`config.mk`:
```
export PLATFORM = ihp-sg13g2
export DESIGN_NAME = matmul_engine
export DESIGN_NICKNAME = d
export VERILOG_FILES = /design/src/rtl/matmul_engine.sv
export SDC_FILE = /design/constraint.sdc
export NUM_CORES = 2
export LEC_CHECK = 0
export ABC_AREA = 1
export BUFFER_PORTS_ARGS = -buffer_cell sg13g2_buf_2
export CAP_MARGIN = 10
export CORE_UTILIZATION = 45
export DETAILED_ROUTE_END_ITERATION = 16
export GPL_ROUTABILITY_DRIVEN = 1
export PLACE_DENSITY = 0.63
export SLEW_MARGIN = 20
export SYNTH_ARGS = -nofsm -noshare
export SYNTH_HDL_FRONTEND = slang
export SYNTH_SLANG_ARGS = --single-unit
```
`constraint.sdc`:
```
create_clock -name clk -period 3.8 [get_ports clk]
set_input_delay 0.38 -clock clk [delete_from_list [all_inputs] [get_ports clk]]
set_output_delay 0.38 -clock clk [all_outputs]
set_load 0.02 [all_outputs]
```
`src/rtl/matmul_engine.sv`:
```
// Matrix-multiply engine: Y = A*X with N_CH parallel MAC lanes, A from a registered
// coefficient ROM, X streamed in, results written one word per cycle to SRAM.
module matmul_engine #(
    parameter int X_W    = 8,
    parameter int A_W    = 14,
    parameter int N_CH   = 4,
    parameter int K      = 4,
    parameter int N_ROW  = 4,
    parameter int RAM_AW = 8,
    parameter int RAM_DW = 32
) (
    input  logic                          clk,
    input  logic                          rst,
    input  logic                          start,
    input  logic                          signed_mode,
    input  logic [RAM_AW-1:0]             base_addr,
    input  logic                          x_valid,
    input  logic [X_W-1:0]                x_data,
    output logic                          x_ready,
    output logic [$clog2(N_ROW*K)-1:0]    rom_addr,
    input  logic [A_W-1:0]                rom_data,
    output logic                          ram_we_n,
    output logic [RAM_AW-1:0]             ram_addr,
    output logic [RAM_DW-1:0]             ram_wdata,
    output logic                          busy,
    output logic                          done
);
    localparam int ACC_W = X_W + A_W + $clog2(K);
    localparam int NX    = K * N_CH;
    localparam int EW    = $clog2(NX + 1);
    localparam int JW    = $clog2(K + 1);
    localparam int CW    = $clog2(N_CH + 1);
    localparam int RW    = $clog2(N_ROW + 1);
    localparam int AAW   = $clog2(N_ROW * K);

    localparam logic [2:0] S_IDLE = 3'd0;
    localparam logic [2:0] S_LOAD = 3'd1;
    localparam logic [2:0] S_MAC  = 3'd2;
    localparam logic [2:0] S_WB   = 3'd3;
    localparam logic [2:0] S_DONE = 3'd4;

    if (ACC_W > RAM_DW) begin : g_acc_too_wide
        $error("matmul_engine: ACC_W exceeds RAM_DW");
    end

    logic [2:0]                state;
    logic                      sgn_q;
    logic [RAM_AW-1:0]         base_q;
    logic [EW-1:0]             elem_cnt;
    logic [JW-1:0]             j_cnt;
    logic [CW-1:0]             c_cnt;
    logic [RW-1:0]             row_cnt;
    logic [NX*X_W-1:0]         x_store;
    logic signed [ACC_W-1:0]   acc     [N_CH];
    logic signed [ACC_W-1:0]   acc_nxt [N_CH];
    logic [X_W-1:0]            x_sel   [N_CH];
    logic signed [ACC_W-1:0]   wb_next;

    // Operands are widened to the accumulator width before multiplying; the true
    // product always fits, so the truncated product is exact.
    function automatic logic signed [ACC_W-1:0] mac_term(input logic [X_W-1:0] x,
                                                         input logic [A_W-1:0] a,
                                                         input logic sgn);
        logic signed [ACC_W-1:0] xs;
        logic signed [ACC_W-1:0] as;
        xs = ACC_W'($signed({sgn & x[X_W-1], x}));
        as = ACC_W'($signed({sgn & a[A_W-1], a}));
        return xs * as;
    endfunction

    function automatic logic [RAM_DW-1:0] ext_acc(input logic signed [ACC_W-1:0] a,
                                                  input logic sgn);
        if (sgn)
            return RAM_DW'(a);
        else
            return RAM_DW'($unsigned(a));
    endfunction

    always_comb begin
        for (int c = 0; c < N_CH; c++) begin
            x_sel[c] = '0;
            for (int k = 0; k < K; k++)
                if (j_cnt == JW'(k + 1))
                    x_sel[c] = x_store[(k*N_CH + c)*X_W +: X_W];
            acc_nxt[c] = acc[c] + mac_term(x_sel[c], rom_data, sgn_q);
        end
        wb_next = '0;
        for (int c = 1; c < N_CH; c++)
            if (c_cnt == CW'(c - 1))
                wb_next = acc[c];
    end

    always_ff @(posedge clk or negedge rst) begin
        if (!rst) begin
            state     <= S_IDLE;
            sgn_q     <= 1'b0;
            base_q    <= '0;
            elem_cnt  <= '0;
            j_cnt     <= '0;
            c_cnt     <= '0;
            row_cnt   <= '0;
            x_store   <= '0;
            for (int c = 0; c < N_CH; c++)
                acc[c] <= '0;
            x_ready   <= 1'b0;
            rom_addr  <= '0;
            ram_we_n  <= 1'b1;
            ram_addr  <= '0;
            ram_wdata <= '0;
            busy      <= 1'b0;
            done      <= 1'b0;
        end else begin
            case (state)
                S_IDLE: begin
                    if (start) begin
                        sgn_q    <= signed_mode;
                        base_q   <= base_addr;
                        elem_cnt <= '0;
                        row_cnt  <= '0;
                        j_cnt    <= '0;
                        c_cnt    <= '0;
                        x_ready  <= 1'b1;
                        busy     <= 1'b1;
                        state    <= S_LOAD;
                    end
                end
                S_LOAD: begin
                    if (x_valid) begin
                        x_store <= {x_data, x_store[NX*X_W-1:X_W]};
                        if (elem_cnt == EW'(NX - 1)) begin
                            x_ready  <= 1'b0;
                            j_cnt    <= '0;
                            rom_addr <= '0;
                            state    <= S_MAC;
                        end else begin
                            elem_cnt <= elem_cnt + EW'(1);
                        end
                    end
                end
                // ROM address leads the accumulate by one cycle to cover the ROM register.
                S_MAC: begin
                    for (int c = 0; c < N_CH; c++)
                        acc[c] <= (j_cnt == '0) ? '0 : acc_nxt[c];
                    if (int'(j_cnt) + 1 < K)
                        rom_addr <= AAW'(int'(row_cnt)*K + int'(j_cnt) + 1);
                    if (j_cnt == JW'(K)) begin
                        c_cnt     <= '0;
                        ram_we_n  <= 1'b0;
                        ram_addr  <= base_q + RAM_AW'(int'(row_cnt)*N_CH);
                        ram_wdata <= ext_acc(acc_nxt[0], sgn_q);
                        state     <= S_WB;
                    end else begin
                        j_cnt <= j_cnt + JW'(1);
                    end
                end
                S_WB: begin
                    if (c_cnt == CW'(N_CH - 1)) begin
                        ram_we_n <= 1'b1;
                        if (row_cnt == RW'(N_ROW - 1)) begin
                            done  <= 1'b1;
                            state <= S_DONE;
                        end else begin
                            row_cnt  <= row_cnt + RW'(1);
                            j_cnt    <= '0;
                            rom_addr <= AAW'((int'(row_cnt) + 1)*K);
                            state    <= S_MAC;
                        end
                    end else begin
                        c_cnt     <= c_cnt + CW'(1);
                        ram_addr  <= ram_addr + RAM_AW'(1);
                        ram_wdata <= ext_acc(wb_next, sgn_q);
                    end
                end
                S_DONE: begin
                    done  <= 1'b0;
                    busy  <= 1'b0;
                    state <= S_IDLE;
                end
                default: begin
                    state <= S_IDLE;
                end
            endcase
        end
    end

endmodule

```
==> results.sh <==
export IMPL_violated_checks="setup timing"
export IMPL_routed_via_count=42910
export IMPL_antenna_violating_nets_post_route=0
export IMPL_initial_core_util_pct=45.48
export IMPL_crit_top_cell="sg13g2_buf_1"
export IMPL_dominantRegCellSynth="sg13g2_dfrbpq_1"
export IMPL_postLayoutSetupSlackWorst_ps=-607.1
export IMPL_io_pins=83
export IMPL_final_min_period_over_clock_period_pct=116.0
export IMPL_maximum_number_of_pins_on_one_net_before_global_route_repair=9
export IMPL_syn_inst=5859
export IMPL_die_width_microns=424.2
export IMPL_post_synthesis_instance_area_sq_mm=0.06818
export IMPL_timing_final_hold_violations=0
export IMPL_multi_input_comb_area_sq_mm=0.04672
export IMPL_floorplan_rows=102
export IMPL_grt_ovfl_total=0
export IMPL_holdCritPathClass="register to register"
export IMPL_critical_path_endpoint_type="register"
export IMPL_drv_max_cap_violation_count=0
export IMPL_clk_pin_slew_worst_paths_ps=30
export IMPL_setup_reg_to_reg_worst_slack_ps=-610
export IMPL_well_tap_count=0
export IMPL_drtPass1Iterations=5
export IMPL_worst_slew_pin_transition_ps=557.1
export IMPL_crit_path_max_fanout=7
export IMPL_fillerInstances=8857
export IMPL_die_y_microns=424.2
export IMPL_tritoncts="built"
export IMPL_synth_top_cells_by_area="sg13g2_dfrbpq_1 (21%), sg13g2_xor2_1 (10%), sg13g2_nand2_1 (9.8%)"
export IMPL_critPathSlowestCell="sg13g2_dfrbpq_2"
export IMPL_ys_warnings_count=1
export IMPL_postCtsHoldBufs=0
export IMPL_wire_length_of_the_first_global_routing_pass_microns=264200
export IMPL_clock_root_buffer="sg13g2_buf_16"
export IMPL_core_region_area_sq_mm=0.1499
export IMPL_hold_path_depth=2
export IMPL_timing_rr_end="acc[54]"
export IMPL_drt_first_iter_violations=2666
export IMPL_finalCriticalPeriod_ps=4407
export IMPL_design_area_sq_mm=0.08732
export IMPL_cpPeakStageDelay_ps=250
export IMPL_start_kind="register"
export IMPL_die_area_sq_mm=0.1800
export IMPL_maxClockFrequency_mhz=226.9
export IMPL_fanout_violations=0
export IMPL_route_detailed_drc=0
export IMPL_insertedDiodeCount=0
export IMPL_detailed_place_hpwl_microns=139500
export IMPL_synth_cell_type_count=38
export IMPL_arrival_ps=4570
export IMPL_accumulated_negative_setup_slack_ps=-14910
export IMPL_groute_layer_metal4_usage_pct=0.8220
export IMPL_drive_gt1_share_pct=10.42
export IMPL_layout_area_seq_sq_mm=0.01426
export IMPL_nets=8161
export IMPL_buffer_ports_inserted=82
export IMPL_placedInstanceArea_sq_mm=0.08045
export IMPL_cts_htree_levels=3
export IMPL_clock_sink_count=291
export IMPL_postSynthAreaPerCell_sq_um=11.64
export IMPL_post_synth_top_area_cell="sg13g2_dfrbpq_1"
export IMPL_cts_inserted_buffers=46
export IMPL_grtUsagemetal2_pct=30.19
export IMPL_slew_headroom_pct=77.78
export IMPL_timing_setup_critical_path_class="register to register"
export IMPL_wire_per_inst_microns=21.27
export IMPL_part_of_the_yosys_area_used_for_sequential_elements_pct=20.91
export IMPL_drt_wl_total_microns=172900
export IMPL_number_of_global_route_vias_before_repair=40180
export IMPL_hold_end="elem_cnt[4]"
export IMPL_clock_insertion_delay_at_the_later_pin_of_the_skew_report_ps=290
export IMPL_postSynthRegisterBits=291
export IMPL_final_max_slew_violation_count=0
export IMPL_yosys_area_top_type_share_pct=20.91
export IMPL_post_synth_top_count_cell="sg13g2_nand2_1"
export IMPL_setup_viol=55
export IMPL_flow_area_growth_from_synthesis_pct=28.09
export IMPL_syn_nets=5894
export IMPL_cts_buffer_depth=3
export IMPL_gpl_final_weighted_congestion=0.5003
export IMPL_synth_common_cells="sg13g2_nand2_1 (921), sg13g2_nor2_1 (687), sg13g2_inv_1 (596)"
export IMPL_holdCritStartpoint="elem_cnt[4]"
export IMPL_grt_antenna_before_repair=0
export IMPL_global_route_usage_total_pct=12.17
export IMPL_place_ws_ps=-501.8
export IMPL_grt_busiest_layer="Metal2"
export IMPL_status="finished, violations left"
export IMPL_worst_clock_skew_ps=16.90
export IMPL_worst_r2r_cell_count=55
export IMPL_rr_startpoint="j_cnt[0]"
export IMPL_rsz0062_at_grt="true"
export IMPL_timing_critical_path_required_ps=3970
export IMPL_drt_vias_per_instance=5.279
export IMPL_use_metal3_pct=18.76
[cells in the final DEF, fill, tap and decap left out, types with 150 or more instances in the layout]
cell type        instances
sg13g2_a21o_1          150
sg13g2_a21oi_1         330
sg13g2_and2_1          201
sg13g2_buf_1          2172
sg13g2_buf_2           205
sg13g2_dfrbpq_1        288
sg13g2_inv_1           585
sg13g2_nand2_1         796
sg13g2_nand2_2         235
sg13g2_nand3_1         337
sg13g2_nor2_1          638
sg13g2_o21ai_1         431
sg13g2_xnor2_1         445
sg13g2_xor2_1          487
[cells by family after synthesis]
| kind of cell | Yosys count | share of synthesized area (%) |
|---|---|---|
| compound gates | 1029 | 14.88 |
| flops | 291 | 20.91 |
| simple gates | 2676 | 32.08 |
| mux | 13 | 0.3460 |
| buf+inv | 918 | 11.95 |
| xor+xnor | 932 | 19.84 |
[metrics by stage]
step | std cells | utilization (%) | hold WS [ps]
3_3_place_gp | 7694 | 53.67 | 255.8
2_1_floorplan | 5859 | - | 246.5
3_5_place_dp | 7694 | 53.67 | 257.3
6_report | 8129 | 58.25 | 268.3
4_1_cts | 8083 | 57.39 | 199.1
5_1_grt | 8129 | 58.25 | 177.7
[repair_timing]
item                                   in CTS  in global routing
endpoints found under the hold margin       0                  0
setup buffers                             345                171
pin swaps                                 237                251
setup endpoints to repair                  46                 74
gates resized for setup                   168                196
[layout make-up]
class                   instances  area share (%)
multi-input cells            4650           53.51
repair buffers               2508           23.43
flip-flops and latches        291           16.33
inverters                     629           4.151
clock buffers                  50           2.572
clock inverters                 1        0.008311
[flip-flops by register name, indices dropped and copies added, names as in the netlist, 4 cells and up]
signal     count
ram_addr       8
rom_addr       4
x_store      128
elem_cnt       5
base_q         8
ram_wdata     25
acc           96
[worst max-delay path: cells and delay by family, from the launching register on]
kind	cells	cell delay, ps
compound gates	5	420
buf+inv	29	2100
flops	1	250
simple gates	21	1470
[layer usage]
metal / share of wire, % / wire length [microns]
Metal5: 0.012 / 21
Metal4: 6.6 / 11370
Metal3: 41 / 71380
Metal2: 52 / 90100
[worst max-delay path by stage]
stage	start	endpoint	slack, ps
CTS	j_cnt[2]	ram_wdata[20]	-270
floorplan	j_cnt[2]	acc[47]	20
detailed placement	j_cnt[0]	acc[23]	-500
finish	j_cnt[0]	acc[54]	-610
global placement	j_cnt[0]	acc[23]	-520
global route	j_cnt[2]	acc[54]	-930
Power is left out: the tool's default activity adds up to more than one toggle a clock period on the data nets, which glitch-free logic cannot reach.
